$ cat config.mk
export PLATFORM = asap7
export DESIGN_NAME = stream_width_packer_flat
export DESIGN_NICKNAME = d
export VERILOG_FILES = /design/src/rtl/stream_width_packer_pkg.sv /design/src/rtl/stream_width_packer_if.sv /design/src/rtl/stream_width_packer_accumulator.sv /design/src/rtl/stream_width_packer.sv /design/src/flat_wrapper.sv
export SDC_FILE = /design/constraint.sdc
export NUM_CORES = 1
export LEC_CHECK = 0
export BUFFER_PORTS_ARGS = -buffer_cell BUFx2_ASAP7_75t_R
export CAP_MARGIN = 20
export CORE_UTILIZATION = 60
export CORNER = BC
export CTS_CLUSTER_DIAMETER = 20
export DETAILED_ROUTE_END_ITERATION = 12
export MAX_ROUTING_LAYER = M5
export PLACE_DENSITY = 0.84
export SKIP_LAST_GASP = 1
export SYNTH_ARGS = -nofsm -noshare
export SYNTH_HDL_FRONTEND = slang
export SYNTH_SLANG_ARGS = --single-unit
$ cat constraint.sdc
# times in ps, capacitances in fF
create_clock -name clk -period 550 [get_ports clk]
set_input_delay 110 -clock clk [delete_from_list [all_inputs] [get_ports clk]]
set_output_delay 110 -clock clk [all_outputs]
set_load 5 [all_outputs]
$ cat src/rtl/stream_width_packer_pkg.sv
// Shared types, default geometry and keep-mask helper for the stream width packer.
package stream_pack_pkg;

  localparam int DATA_WIDTH_DEF = 8;
  localparam int PACK_RATIO_DEF = 4;
  localparam int OUT_WIDTH      = DATA_WIDTH_DEF * PACK_RATIO_DEF;
  localparam int FILL_WIDTH     = $clog2(PACK_RATIO_DEF) + 1;

  typedef enum logic {
    FILL = 1'b0,
    HOLD = 1'b1
  } pack_state_e;

  // Contiguous low-lane mask with n lanes set; callers truncate to PACK_RATIO bits.
  function automatic logic [31:0] keep_from_count(input int unsigned n);
    if (n >= 32) return '1;
    return (32'd1 << n) - 32'd1;
  endfunction

endpackage

$ cat src/rtl/stream_width_packer_if.sv
// Narrow-in / wide-out stream bundle between the packer and its neighbours.
interface stream_pack_if #(
  parameter int DATA_WIDTH = 8,
  parameter int PACK_RATIO = 4
);

  logic [DATA_WIDTH-1:0]            in_data;
  logic                             in_valid;
  logic                             in_last;
  logic                             in_ready;
  logic [DATA_WIDTH*PACK_RATIO-1:0] out_data;
  logic [PACK_RATIO-1:0]            out_keep;
  logic                             out_last;
  logic                             out_valid;
  logic                             out_ready;
  logic [$clog2(PACK_RATIO):0]      fill;

  modport slave (
    input  in_data, in_valid, in_last, out_ready,
    output in_ready, out_data, out_keep, out_last, out_valid, fill
  );

  modport master (
    output in_data, in_valid, in_last, out_ready,
    input  in_ready, out_data, out_keep, out_last, out_valid, fill
  );

endinterface

$ cat src/rtl/stream_width_packer_accumulator.sv
// Lane registers and fill counter; presents the word as it would look with the current beat merged in.
module pack_accumulator
  import stream_pack_pkg::*;
#(
  parameter int DATA_WIDTH = DATA_WIDTH_DEF,
  parameter int PACK_RATIO = PACK_RATIO_DEF
) (
  input  logic                             clk,
  input  logic                             flush,
  input  logic                             wr_en,
  input  logic                             emit,
  input  logic [DATA_WIDTH-1:0]            wr_data,
  output logic [DATA_WIDTH*PACK_RATIO-1:0] word,
  output logic [$clog2(PACK_RATIO):0]      fill,
  output logic                             at_last_lane
);

  localparam int OUT_W  = DATA_WIDTH * PACK_RATIO;
  localparam int FILL_W = $clog2(PACK_RATIO) + 1;

  logic [OUT_W-1:0]  lanes_p0;
  logic [FILL_W-1:0] fill_p0;

  // Write-lane decode: the incoming beat overlays the lane selected by fill.
  always_comb begin
    word = lanes_p0;
    for (int k = 0; k < PACK_RATIO; k++) begin
      if (wr_en && (fill_p0 == FILL_W'(k))) begin
        word[k*DATA_WIDTH +: DATA_WIDTH] = wr_data;
      end
    end
  end

  assign at_last_lane = (fill_p0 == FILL_W'(PACK_RATIO - 1));
  assign fill         = fill_p0;

  // Stage p0: accumulator; emptied whenever its contents move to the output register.
  always_ff @(posedge clk) begin
    if (flush) begin
      lanes_p0 <= '0;
      fill_p0  <= '0;
    end else if (wr_en) begin
      if (emit) begin
        lanes_p0 <= '0;
        fill_p0  <= '0;
      end else begin
        lanes_p0 <= word;
        fill_p0  <= fill_p0 + FILL_W'(1);
      end
    end
  end

endmodule

$ cat src/rtl/stream_width_packer.sv
// Packs PACK_RATIO narrow beats (or a shorter in_last-terminated run) into one wide keep-masked word.
module stream_width_packer
  import stream_pack_pkg::*;
#(
  parameter int DATA_WIDTH = DATA_WIDTH_DEF,
  parameter int PACK_RATIO = PACK_RATIO_DEF
) (
  input logic          clk,
  input logic          rst,
  input logic          clear,
  stream_pack_if.slave s
);

  localparam int OUT_W  = DATA_WIDTH * PACK_RATIO;
  localparam int FILL_W = $clog2(PACK_RATIO) + 1;

  logic              flush;
  logic              accept;
  logic              emit;
  logic [OUT_W-1:0]  acc_word;
  logic [FILL_W-1:0] acc_fill;
  logic              acc_at_last;

  pack_state_e           state_p1;
  logic [OUT_W-1:0]      data_p1;
  logic [PACK_RATIO-1:0] keep_p1;
  logic                  last_p1;

  assign flush = rst || clear;

  // A held word blocks input unless it drains this same cycle, so no bubble on drain.
  assign s.in_ready = !flush && ((state_p1 == FILL) || s.out_ready);
  assign accept     = s.in_valid && s.in_ready;
  assign emit       = accept && (s.in_last || acc_at_last);

  pack_accumulator #(
    .DATA_WIDTH (DATA_WIDTH),
    .PACK_RATIO (PACK_RATIO)
  ) u_acc (
    .clk          (clk),
    .flush        (flush),
    .wr_en        (accept),
    .emit         (emit),
    .wr_data      (s.in_data),
    .word         (acc_word),
    .fill         (acc_fill),
    .at_last_lane (acc_at_last)
  );

  // Stage p1: output register; only an emit may overwrite it, and only when it is free or draining.
  always_ff @(posedge clk) begin
    if (flush) begin
      state_p1 <= FILL;
      data_p1  <= '0;
      keep_p1  <= '0;
      last_p1  <= 1'b0;
    end else if (emit) begin
      state_p1 <= HOLD;
      data_p1  <= acc_word;
      keep_p1  <= PACK_RATIO'(keep_from_count(32'(acc_fill) + 32'd1));
      last_p1  <= s.in_last;
    end else if ((state_p1 == HOLD) && s.out_ready) begin
      state_p1 <= FILL;
    end
  end

  assign s.out_valid = (state_p1 == HOLD);
  assign s.out_data  = data_p1;
  assign s.out_keep  = keep_p1;
  assign s.out_last  = last_p1;
  assign s.fill      = acc_fill;

  a_hold_stable: assert property (@(posedge clk) disable iff (flush)
    (s.out_valid && !s.out_ready) |=> (s.out_valid && $stable(s.out_data)
                                       && $stable(s.out_keep) && $stable(s.out_last)));

  a_fill_range: assert property (@(posedge clk) disable iff (flush)
    (acc_fill < FILL_W'(PACK_RATIO)));

endmodule

$ cat src/flat_wrapper.sv
// flat-port wrapper written by rule: the top's interface ports become plain ports
module stream_width_packer_flat import stream_pack_pkg::*;
#(
  parameter int DATA_WIDTH = DATA_WIDTH_DEF,
  parameter int PACK_RATIO = PACK_RATIO_DEF
)
  (clk, rst, clear, s_in_data, s_in_valid, s_in_last, s_out_ready, s_in_ready, s_out_data, s_out_keep, s_out_last, s_out_valid, s_fill);
  stream_pack_if #(.DATA_WIDTH(DATA_WIDTH), .PACK_RATIO(PACK_RATIO)) s_i ();
  input logic clk;
  input logic rst;
  input logic clear;
  input wire logic [$bits(s_i.in_data)-1:0] s_in_data;
  input wire logic [$bits(s_i.in_valid)-1:0] s_in_valid;
  input wire logic [$bits(s_i.in_last)-1:0] s_in_last;
  input wire logic [$bits(s_i.out_ready)-1:0] s_out_ready;
  output wire logic [$bits(s_i.in_ready)-1:0] s_in_ready;
  output wire logic [$bits(s_i.out_data)-1:0] s_out_data;
  output wire logic [$bits(s_i.out_keep)-1:0] s_out_keep;
  output wire logic [$bits(s_i.out_last)-1:0] s_out_last;
  output wire logic [$bits(s_i.out_valid)-1:0] s_out_valid;
  output wire logic [$bits(s_i.fill)-1:0] s_fill;
  assign s_i.in_data = s_in_data;
  assign s_i.in_valid = s_in_valid;
  assign s_i.in_last = s_in_last;
  assign s_i.out_ready = s_out_ready;
  assign s_in_ready = s_i.in_ready;
  assign s_out_data = s_i.out_data;
  assign s_out_keep = s_i.out_keep;
  assign s_out_last = s_i.out_last;
  assign s_out_valid = s_i.out_valid;
  assign s_fill = s_i.fill;
  stream_width_packer #(.DATA_WIDTH(DATA_WIDTH), .PACK_RATIO(PACK_RATIO)) u_core (.clk(clk), .rst(rst), .clear(clear), .s(s_i));
endmodule
# Word level (Yosys, flattened, before mapping)
# Cells that the tools add are included.
[op_classes] bitwise_logic=1 shifts=1 magnitude_cmp=1 n_mux=13 n_reduce_logical=14 n_eq_ne=3 addsub=3
[ops] cell="$ge A32 B6 Y1 const B" n=1
[ops] cell="$mux W32" n=1
[ops] cell="$mux W8" n=4
[ops] cell="$shl A1 B32 Y4 const A" n=1
[ops] cell="$logic_and A1 B1 Y1" n=8
[ops] cell="$mux W4" n=2
[ops] cell="$eq A3 B2 Y1 const B" n=2
[ops] cell="$mux W1" n=5
[ops] cell="$add A3 B1 Y4 const B" n=1
[ops] cell="$sub A4 B1 Y4 const B" n=1
[ops] cell="$add A3 B1 Y3 const B" n=1
[ops] cell="$eq A3 B1 Y1 const B" n=1
[ops] cell="$logic_not A3 Y1" n=1
[ops] cell="$logic_or A1 B1 Y1" n=3
[ops] cell="$mux W3" n=1
[ops] cell="$reduce_bool A2 Y1" n=1
[ops] cell="$logic_not A1 Y1" n=1
[ops] cell="$not A1 Y1" n=1
[totals] input_bits=14 wordCells=42 regBits=73 output_inout_bits=42

# Longest topological paths before layout
# Gate-level depths: netlist of run 1.
[logic_depth] word_depth=8 depth_mapped=7 depth_no_buf=4

# Hierarchy
# From an unflattened synthesis of run 1, not the netlist that was laid out.
[hier_totals] hier_cells=410 area_unflattened_um2=51.074
[by_module_without_submodules] module="pack_accumulator" instances=1 cells_each=234 seq_area_each_um2=10.206 area_each_um2=28.154
[by_module_without_submodules] module="stream_width_packer" instances=1 cells_each=176 seq_area_each_um2=11.081 area_each_um2=22.920

# Least setup slack after synthesis of run 1
# Ideal clock, no wire load.
[synth_path] kind="input to output" startpoint="in rst" endpoint="out s_in_ready" n_path_buf=1 t_arrival_ps=175.4 cell_stages=3 slack_ps=264.6 required_time_ps=440.0 cell_sequence="NOR2x1 > BUFx2 > AND2x2"
[synth_via] elab_chain_len=3
[synth_rtl] element="from (decl)" line_no="flat_wrapper.sv:10" source="input logic rst;"
[synth_rtl] element="$logic_or A1 B1 Y1" line_no="stream_width_packer.sv:29" source="assign flush = rst || clear;"
[synth_rtl] element="$logic_not A1 Y1" line_no="stream_width_packer.sv:32" source="assign s.in_ready = !flush && ((state_p1 == FILL) || s.out_ready);"
[synth_rtl] element="$logic_and A1 B1 Y1" line_no="stream_width_packer.sv:32"
[synth_rtl] element="to (decl)" line_no="flat_wrapper.sv:16" source="output wire logic [$bits(s_i.in_ready)-1:0] s_in_ready;"
# No other way between the ends.

# Worst setup path in the final report of run 1
# Same ends and word-level chain as after synthesis.

==> flow_metrics.tcl, run 1 <==
set metrics [dict create \
    ir_worst_vdd_mv 2.56 \
    slew_violations 0 \
    holdPathEnd "u_core.u_acc.lanes_p0[27]$_SDFFE_PP0P_" \
    slew_headroom_pct 39.8 \
    tritoncts.num_buffers 9 \
    num_io_pins 56 \
    syn_area_um2 55.8 \
    nFillCells 453 \
    die_h_um 11.6 \
    start_kind "primary input" \
    drt_iter0_drc 139 \
    arrival_ps 253 \
    postRouteAntennaNets 0 \
    grt_pass1_vias 3636 \
    clkLatencyLatePin_ps 47 \
    post-route-drc-count 0 \
    setup_tns_ps 0 \
    grt_overflow 0 \
    r2r-end "u_core.s.out_keep[2]$_SDFFE_PP0P_" \
    grt_pass1_wl_mm 1.80 \
    post-cts-setup-buffer-count 0 \
    clock-root-buffer "BUFx2" \
    clock_skew_ps 4.10 \
    min_path_type "reg2reg" \
    grtUsageTotal_pct 13.3 \
    path_class "in2out" \
    required_ps 440 \
    start_util_pct 61.4 \
    finalHoldViolCount 0 \
    tritoncts "built" \
    clock_path_buffers 2 \
    rsz0062_at_grt "false" \
    cts_resized 0 \
    multi_input_area_um2 29.2 \
    finalSetupViolCount 0 \
    syn_inst 416 \
    cp_max_fo 44 \
    total_power_uw 399 \
    timing.critical_path.mode_cell "BUFx2" \
    power.leakage_nw 37.3 \
    die_area_um2 136 \
    place_congestion 0.608 \
    antennaDiodeCount 0 \
    routed_wl_mm 1.11 \
    cts.sinks 73 \
    num_rows 35 \
    path_cells "BUFx2 > NOR2x1 > AND2x2 > BUFx2" \
    layout.nets 461 \
    firstDrtPassIters 4 \
    design.core.area_um2 90.8 \
    yosysWarnings 1 \
    synth_cell_types 25 \
    cpPeakStageDelay_ps 65 \
    synth_area_per_cell_um2 0.134 \
    status "finished, final reports clean" \
    port_buffers 55 \
    max_freq_mhz 2760 \
    seq_area_frac_synth_pct 38.1 \
    synth_seq_cells 73 \
    final.min_clock_period_ps 363 \
    hold_depth 1 \
    synth_nets 430 \
    h-tree-depth 3 \
    drive_gt1_share_pct 32.7 \
    die_x_um 11.6 \
    timing.rr.start "u_core.u_acc.fill[1]$_SDFFE_PP0P_" \
    p_per_area_mw_per_mm2 6520 \
    max_cap_violations 0 \
    num_vias 3972 \
    tightest_slew_ps 193 \
    syn_to_final_growth_pct 9.77 \
    min_from "u_core.u_acc.lanes_p0[27]$_SDFFE_PP0P_" \
    detail_route.wl_per_cell_um 2.13 \
    worstSetupEndpointType "primary output" \
    avgViaCountPerCell 7.61 \
    crit_path_top_delay_cell "NOR2x1" \
    r2r_slack_ps 256 \
    r2r_cells 4 \
    fin_crit_sh_pct 66.0 \
    cts_hold_buf 0 \
    clkSlewWorstSetupHoldPaths_ps 26 \
    hpwl_um 779 \
    register_area_um2 21.3 \
    grt_max_degree 56 \
]
==> state kept, by name, indices dropped and copies added (netlist names) <==
register and count:
u_core.s.out_last 1, u_core.u_acc.lanes_p0 32, u_core.s.out_valid 1, u_core.s.out_keep 4, u_core.u_acc.fill 3, u_core.s.out_data 32
==> through the flow <==
step	std cells	util, %	area, µm²	hold slack (ps)	worst slack (ps)
4_1_cts	522	67.4	61.3	40.6	183
6_report	522	67.4	61.3	40.5	187
3_5_place_dp	506	65.0	59.1	39.2	172
5_1_grt	522	67.4	61.3	42.1	178
3_3_place_gp	505	64.8	58.9	39.2	172
2_1_floorplan	416	-	55.8	37.8	265
==> worst max-delay path: cells and delay by family <==
family | cells | cell delay (ps)
buffers and inverters | 2 | 32
AND/OR/NAND/NOR | 2 | 107
==> layout make-up <==
cell class                 count  area share, %
multi-input combinational    255           47.7
sequential                    73           34.7
timing repair buffer          57           7.02
inverter                      51           3.66
clock buffer                  15           3.45
tap                           70           3.33
clock inverter                 1          0.119
==> routing by layer <==
layer	up-vias	wire [µm]	track usage, %
M7	-	0	-
M2	2097	420	24.2
M5	0	32	2.94
M4	41	118	2.48
M1	1535	-	-
M6	0	0	-
M3	299	539	20.3
==> power breakdown <==
| group | internal (mW) | switching [mW] | leakage [nW] |
|---|---|---|---|
| clock | 0.0963 | 0.0737 | 1.84 |
| sequential | 0.200 | 0.000417 | 12.0 |
| combinational | 0.00716 | 0.0220 | 23.5 |
==> cells in the mapped netlist <==
cell / n / area, µm²
AO21x1: 36 / 3.15
NAND2x1: 7 / 0.612
OR2x2: 3 / 0.262
INVx1: 50 / 2.19
OR5x2: 1 / 0.131
XNOR2x2: 2 / 0.321
OA21x2: 4 / 0.408
OR4x1: 2 / 0.204
BUFx6f: 4 / 0.583
BUFx2: 27 / 1.97
OR3x1: 51 / 4.46
OA211x2: 35 / 4.08
DFFHQNx1: 73 / 21.3
OR5x1: 9 / 1.05
AOI21x1: 26 / 3.03
AO31x2: 24 / 5.60
AND3x1: 2 / 0.175
OR4x2: 1 / 0.117
AND4x1: 2 / 0.204
NOR2x1: 13 / 1.14
INVx2: 1 / 0.0583
NOR2x2: 1 / 0.146
AND2x2: 3 / 0.262
BUFx3: 6 / 0.525
OAI21x1: 33 / 3.85
==> cells by family after synthesis <==
group	synth area share [%]
AO/OA/AOI/OAI	36.1
XOR/XNOR	0.575
buffers and inverters	9.54
flip-flops	38.1
AND/OR/NAND/NOR	15.7
==> layout by cell type (no fill, tap or decap) <==
| cell type | instances |
|---|---|
| BUFx3 | 1 |
| XNOR2x2 | 2 |
| AND3x1 | 2 |
| NOR2x2 | 1 |
| OR5x1 | 9 |
| AND2x2 | 3 |
| OA211x2 | 35 |
| AO31x2 | 24 |
| BUFx4f | 3 |
| BUFx2 | 64 |
| NAND2x1 | 7 |
| NOR2x1 | 13 |
| BUFx10 | 1 |
| OR4x1 | 2 |
| OR4x2 | 1 |
| BUFx12 | 1 |
| INVx1 | 50 |
| BUFx24 | 2 |
| INVx3 | 1 |
| OR3x1 | 51 |
| INVx2 | 1 |
| OAI21x1 | 33 |
| AOI21x1 | 26 |
| OA21x2 | 4 |
| OR5x2 | 1 |
| AO21x1 | 36 |
| AND4x1 | 2 |
| OR2x2 | 3 |
| DFFHQNx1 | 73 |
==> worst max-delay path by stage <==
stage | start | slack, ps | endpoint | cells after the start
finish | rst | 187 | s_in_ready | 4
global route | rst | 178 | s_in_ready | 4
CTS | rst | 183 | s_in_ready | 4
detailed placement | rst | 172 | u_core.u_acc.fill[1]$_SDFFE_PP0P_ | 6
global placement | s_in_last | 172 | u_core.s.out_keep[2]$_SDFFE_PP0P_ | 4
floorplan | rst | 265 | s_in_ready | 3
(Power assumes the default switching activity.)
==> inputs of run 2 (changes only) <==
- CORE_UTILIZATION: 60 -> 53
- PLACE_DENSITY: 0.84 -> 0.78
- clock period: 550 -> 320 ps (I/O delays scaled with it)
==> flow_metrics.tcl, run 2 (synthesis gave the netlist of run 1 again) <==
set metrics [dict create \
    layout.nets 468 \
    final_cell_mix "DFFHQNx1, BUFx2, OR3x1, INVx1, AO21x1" \
    min_path_type "reg2reg" \
    grt_pass1_wl_mm 1.76 \
    avgViaCountPerCell 7.48 \
    p_per_area_mw_per_mm2 10500 \
    syn_to_final_growth_pct 10.2 \
    start_util_pct 54.7 \
    clkLatencyLatePin_ps 47 \
    post-cts-setup-buffer-count 0 \
    place_congestion 0.602 \
    start_kind "flop" \
    cts_resized 0 \
    final_cell_area_um2 61.5 \
    grtUsageTotal_pct 11.7 \
    r2r-end "u_core.s.out_data[15]$_SDFFE_PP0P_" \
    detail_route.wl_per_cell_um 2.07 \
    postRouteAntennaNets 0 \
    crit_end "s_fill[1]" \
    antennaDiodeCount 0 \
    holdWs_ps 40.5 \
    final_common_cell "DFFHQNx1" \
    fin_crit_sh_pct 84.1 \
    tritoncts.num_buffers 9 \
    h-tree-depth 3 \
    drt_iter0_drc 95 \
    max_freq_mhz 3710 \
    hpwl_um 787 \
    arrival_ps 205 \
    rsz0062_at_grt "false" \
    finalSetupViolCount 0 \
    nFillCells 517 \
    post-route-drc-count 0 \
    final.min_clock_period_ps 269 \
    max_cap_violations 0 \
    timing.rr.start "u_core.u_acc.fill[1]$_SDFFE_PP0P_" \
    setup_tns_ps 0 \
    power.leakage_nw 37.5 \
    grt_pass1_vias 3590 \
    min_from "u_core.u_acc.lanes_p0[24]$_SDFFE_PP0P_" \
    clock_skew_ps 4.19 \
    routed_wl_mm 1.10 \
    r2r_cells 5 \
    worstSetupEndpointType "primary output" \
    place_area_um2 59.7 \
    num_io_pins 56 \
    cts.sinks 73 \
    drive_gt1_share_pct 33.6 \
    num_rows 37 \
    tritoncts "built" \
    path_class "reg2out" \
    status "finished, final reports clean" \
    tightest_slew_ps 124 \
    clock_path_buffers 2 \
    die_h_um 12.3 \
    die_x_um 12.3 \
    num_vias 3981 \
    crit_start "u_core.u_acc.fill[1]$_SDFFE_PP0P_" \
    port_buffers 55 \
    cp_max_fo 13 \
    clock-root-buffer "BUFx2" \
    cts_hold_buf 0 \
    ir_worst_vdd_mv 3.40 \
    slew_headroom_pct 61.2 \
    grt_overflow 0 \
    design.core.area_um2 102 \
    slew_violations 0 \
    clkSlewWorstSetupHoldPaths_ps 26 \
    grt_max_degree 56 \
    required_ps 256 \
    r2r_slack_ps 88 \
    firstDrtPassIters 4 \
    finalHoldViolCount 0 \
    die_area_um2 150 \
]
-- run 2: cell type report --
class / count / area, µm² / area share, %
clock buffers: 15 / 1.78 / 2.89
repair buffers: 64 / 4.86 / 7.89
inverters: 51 / 2.25 / 3.65
multi-input cells: 255 / 29.2 / 47.5
well taps: 74 / 2.16 / 3.51
flip-flops and latches: 73 / 21.3 / 34.6
-- run 2: how the worst min path moves through the flow --
stage / endpoint / slack (ps) / depth (start not counted)
after floorplan: u_core.u_acc.lanes_p0[24]$_SDFFE_PP0P_ / 38 / 1
after global placement: u_core.u_acc.lanes_p0[29]$_SDFFE_PP0P_ / 39 / 1
after detailed placement: u_core.u_acc.lanes_p0[30]$_SDFFE_PP0P_ / 39 / 1
after CTS: u_core.u_acc.lanes_p0[30]$_SDFFE_PP0P_ / 40 / 1
after global routing: u_core.u_acc.lanes_p0[31]$_SDFFE_PP0P_ / 42 / 1
final: u_core.u_acc.lanes_p0[24]$_SDFFE_PP0P_ / 41 / 1
-- run 2: per-layer routing --
| layer | GRT usage, % | vias to the layer above | routed length [µm] |
|---|---|---|---|
| M4 | 2.06 | 48 | 92 |
| M7 | - | - | 0 |
| M3 | 17.4 | 238 | 539 |
| M6 | - | 0 | 0 |
| M2 | 21.1 | 2147 | 426 |
| M5 | 3.45 | 0 | 44 |
| M1 | - | 1548 | - |
-- run 2: where the power goes --
| group | leakage, nW | switching (mW) | internal [mW] |
|---|---|---|---|
| registers | 12.0 | 0.000706 | 0.343 |
| clock network | 1.44 | 0.118 | 0.133 |
| logic | 24.1 | 0.0379 | 0.0129 |
-- run 2: per-stage QoR --
stage	setup WS, ps	std cells	utilization, %	total power, mW
finish	50.8	532	60.3	0.645
global route	45.7	532	60.3	0.658
CTS	54.3	532	60.3	0.646
detailed placement	32.3	517	58.6	0.408
global placement	36.7	517	58.6	0.408
floorplan	115	416	-	0.400
-- run 2: critical path: stages (launching register included) --
cell      delay [ps]
DFFHQNx1          73
INVx1             29
BUFx3             28
BUFx2             24
==> inputs of run 3 (changes only) <==
- ABC_AREA: not set -> 1
- clock period: 320 -> 247 ps (I/O delays scaled with it)
==> flow_metrics.tcl, run 3 <==
set metrics [dict create \
    syn_area_um2 57.9 \
    min_path_type "in2reg" \
    yosysMostFrequentCell "DFFHQNx1" \
    firstDrtPassIters 3 \
    grtUsageTotal_pct 10.9 \
    power.leakage_nw 37.5 \
    cts.sinks 73 \
    setup_tns_ps 0 \
    clkSlewWorstSetupHoldPaths_ps 28 \
    num_vias 3526 \
    p_int_uw 640 \
    clkPwrFrac_pct 40.0 \
    clkLatencyLatePin_ps 47 \
    nFillCells 582 \
    port_buffers 55 \
    path_buf_inv 2 \
    rsz0062_at_grt "false" \
    routed_wl_um 997 \
    multi_input_area_um2 30.9 \
    pwr-share-comb_pct 8.1 \
    place_congestion 0.565 \
    synth_area_per_cell_um2 0.138 \
    final.min_clock_period_ps 215 \
    num_rows 38 \
    slew_headroom_pct 58.5 \
    start_util_pct 54.4 \
    h-tree-depth 3 \
    arrival_ps 253 \
    drive_gt1_share_pct 20.7 \
    drt_iter0_drc 88 \
    final_common_cell "DFFHQNx1" \
    yosysWarnings 1 \
    post-cts-setup-buffer-count 0 \
    tritoncts.num_buffers 9 \
    status "finished, final reports clean" \
    grt_pass1_vias 3505 \
    ys_dominant_reg_cell "DFFHQNx1" \
    cts_hold_buf 0 \
    layout.nets 482 \
    max_cap_violations 0 \
    p_per_area_mw_per_mm2 13400 \
    synth.top_cell.area_share_pct 36.8 \
    finalSetupViolCount 0 \
    syn_inst 418 \
    die_x_um 12.4 \
    seqPwrFrac_pct 51.9 \
    final_cells 549 \
    path_class "reg2reg" \
    clock_path_buffers 2 \
    synth.area.top_cells "DFFHQNx1, OAI21x1, NAND3x1" \
    finalHoldViolCount 0 \
    synth_common_cells "DFFHQNx1, OAI21x1, INVx1" \
    synth_nets 432 \
    clock-root-buffer "BUFx2" \
    grt_pass1_wl_mm 1.63 \
    path_delay_family "simple AND/OR/NAND/NOR gates" \
    crit_path_top_delay_cell "DFFHQNx1" \
    final_core_util_pct 60.4 \
    grt_overflow 0 \
    max_freq_mhz 4660 \
    die_area_um2 155 \
    postRouteAntennaNets 0 \
    cp_max_fo 29 \
    synth_seq_cells 73 \
    hpwl_um 662 \
    synth_cell_types 25 \
    p_sw_share_pct 25.4 \
    tritoncts "built" \
    yosysTopAreaCell "DFFHQNx1" \
    num_io_pins 56 \
    grt_max_degree 38 \
    tightest_slew_ps 133 \
    detail_route.wl_per_cell_um 1.82 \
    path_cells "INVx4 > AND3x1 > OAI21x1 > BUFx6f > AND2x2 > NOR2x1" \
    clock_skew_ps 4.31 \
    antennaDiodeCount 0 \
    netSwitchingPower_uw 218 \
    die_h_um 12.4 \
    worstSetupEndpointType "flop" \
    required_ps 285 \
    syn_to_final_growth_pct 11.1 \
    seq_area_frac_synth_pct 36.8 \
    fin_crit_sh_pct 86.9 \
    ir_worst_vdd_mv 4.76 \
    slew_violations 0 \
    place_inst 533 \
    register_area_um2 21.3 \
    async_flop_share_pct 0 \
    avgViaCountPerCell 6.42 \
    holdWs_ps 19.0 \
    start_kind "flop" \
    post-route-drc-count 0 \
    cpPeakStageDelay_ps 58 \
    cts_resized 0 \
    final_cell_mix "DFFHQNx1, OAI21x1, BUFx2, INVx1, NOR2x1" \
    design.core.area_um2 106 \
]
==> run 3: cell count changes after synthesis, moves of 8 or more <==
cell     before  now
AO31x2       24    0
BUFx2        27   12
OR5x1         9    0
NAND2x1       7   36
AO21x1       36    5
OAI21x1      33   68
NOR3x1        0   32
OR3x1        51    2
NAND3x1       0   33
OA211x2      35    0
NOR2x1       13   39
AOI21x1      26   34
==> run 3: power by group through the flow <==
| stage | Sequential, mW | Combinational [mW] | Clock, mW |
|---|---|---|---|
| finish | 0.446 | 0.0691 | 0.343 |
| global route | 0.446 | 0.0719 | 0.362 |
| CTS | 0.446 | 0.0695 | 0.348 |
| global placement | 0.464 | 0.0690 | 0 |
| detailed placement | 0.464 | 0.0693 | 0 |
| floorplan | 0.464 | 0.0601 | 0 |
==> run 3: cells by family after synthesis <==
logic type | synth area share, %
AOI/OAI and AO/OA | 21.5
and+or+nand+nor | 31.7
xor gates and xnor gates | 0.277
buffers and inverters | 9.75
DFF | 36.8
==> run 3: path summary, 6_finish.rpt <==
| check | cells after the start | slack, ps | from | endpoint |
|---|---|---|---|---|
| setup / recovery | 6 | 32 | u_core.u_acc.fill[0]$_SDFFE_PP0P_ | u_core.s.out_keep[1]$_SDFFE_PP0P_ |
| setup reg to reg | 6 | 32 | u_core.u_acc.fill[0]$_SDFFE_PP0P_ | u_core.s.out_keep[1]$_SDFFE_PP0P_ |
| hold / removal | 3 | 19 | s_in_last | u_core.s.out_last$_SDFFE_PP0P_ |
| hold reg to reg | 1 | 37 | u_core.s.out_keep[3]$_SDFFE_PP0P_ | u_core.s.out_keep[3]$_SDFFE_PP0P_ |
==> run 3: area by class of cell <==
type	instances	share of cell area, %
sequential	73	33.1
clock buffer	14	2.79
timing repair buffer	67	8.15
multi-input combinational	260	48.1
clock inverter	2	0.227
inverter	57	4.13
tap	76	3.45
==> run 3: worst reg2reg max path: cells and delay by family, from the launching register on <==
| family | cells | stage delay (ps) |
|---|---|---|
| buffers and inverters | 2 | 50 |
| DFF | 1 | 58 |
| and+or+nand+nor | 3 | 75 |
| AOI/OAI and AO/OA | 1 | 23 |
==> run 3: per-layer routing <==
layer | global-route usage, % | vias up | wire, µm
M1 | - | 1449 | -
M2 | 19.4 | 1904 | 423
M3 | 16.5 | 136 | 477
M4 | 2.03 | 37 | 59
M5 | 3.05 | 0 | 38
M6 | - | 0 | 0
M7 | - | - | 0
==> run 3: through the flow <==
step	instance area [µm²]	setup WS (ps)	power [mW]
floorplan	57.9	45.8	0.524
global placement	62.3	35.2	0.533
detailed placement	62.3	31.9	0.533
CTS	64.3	38.6	0.863
global route	64.3	27.8	0.880
finish	64.3	32.3	0.858
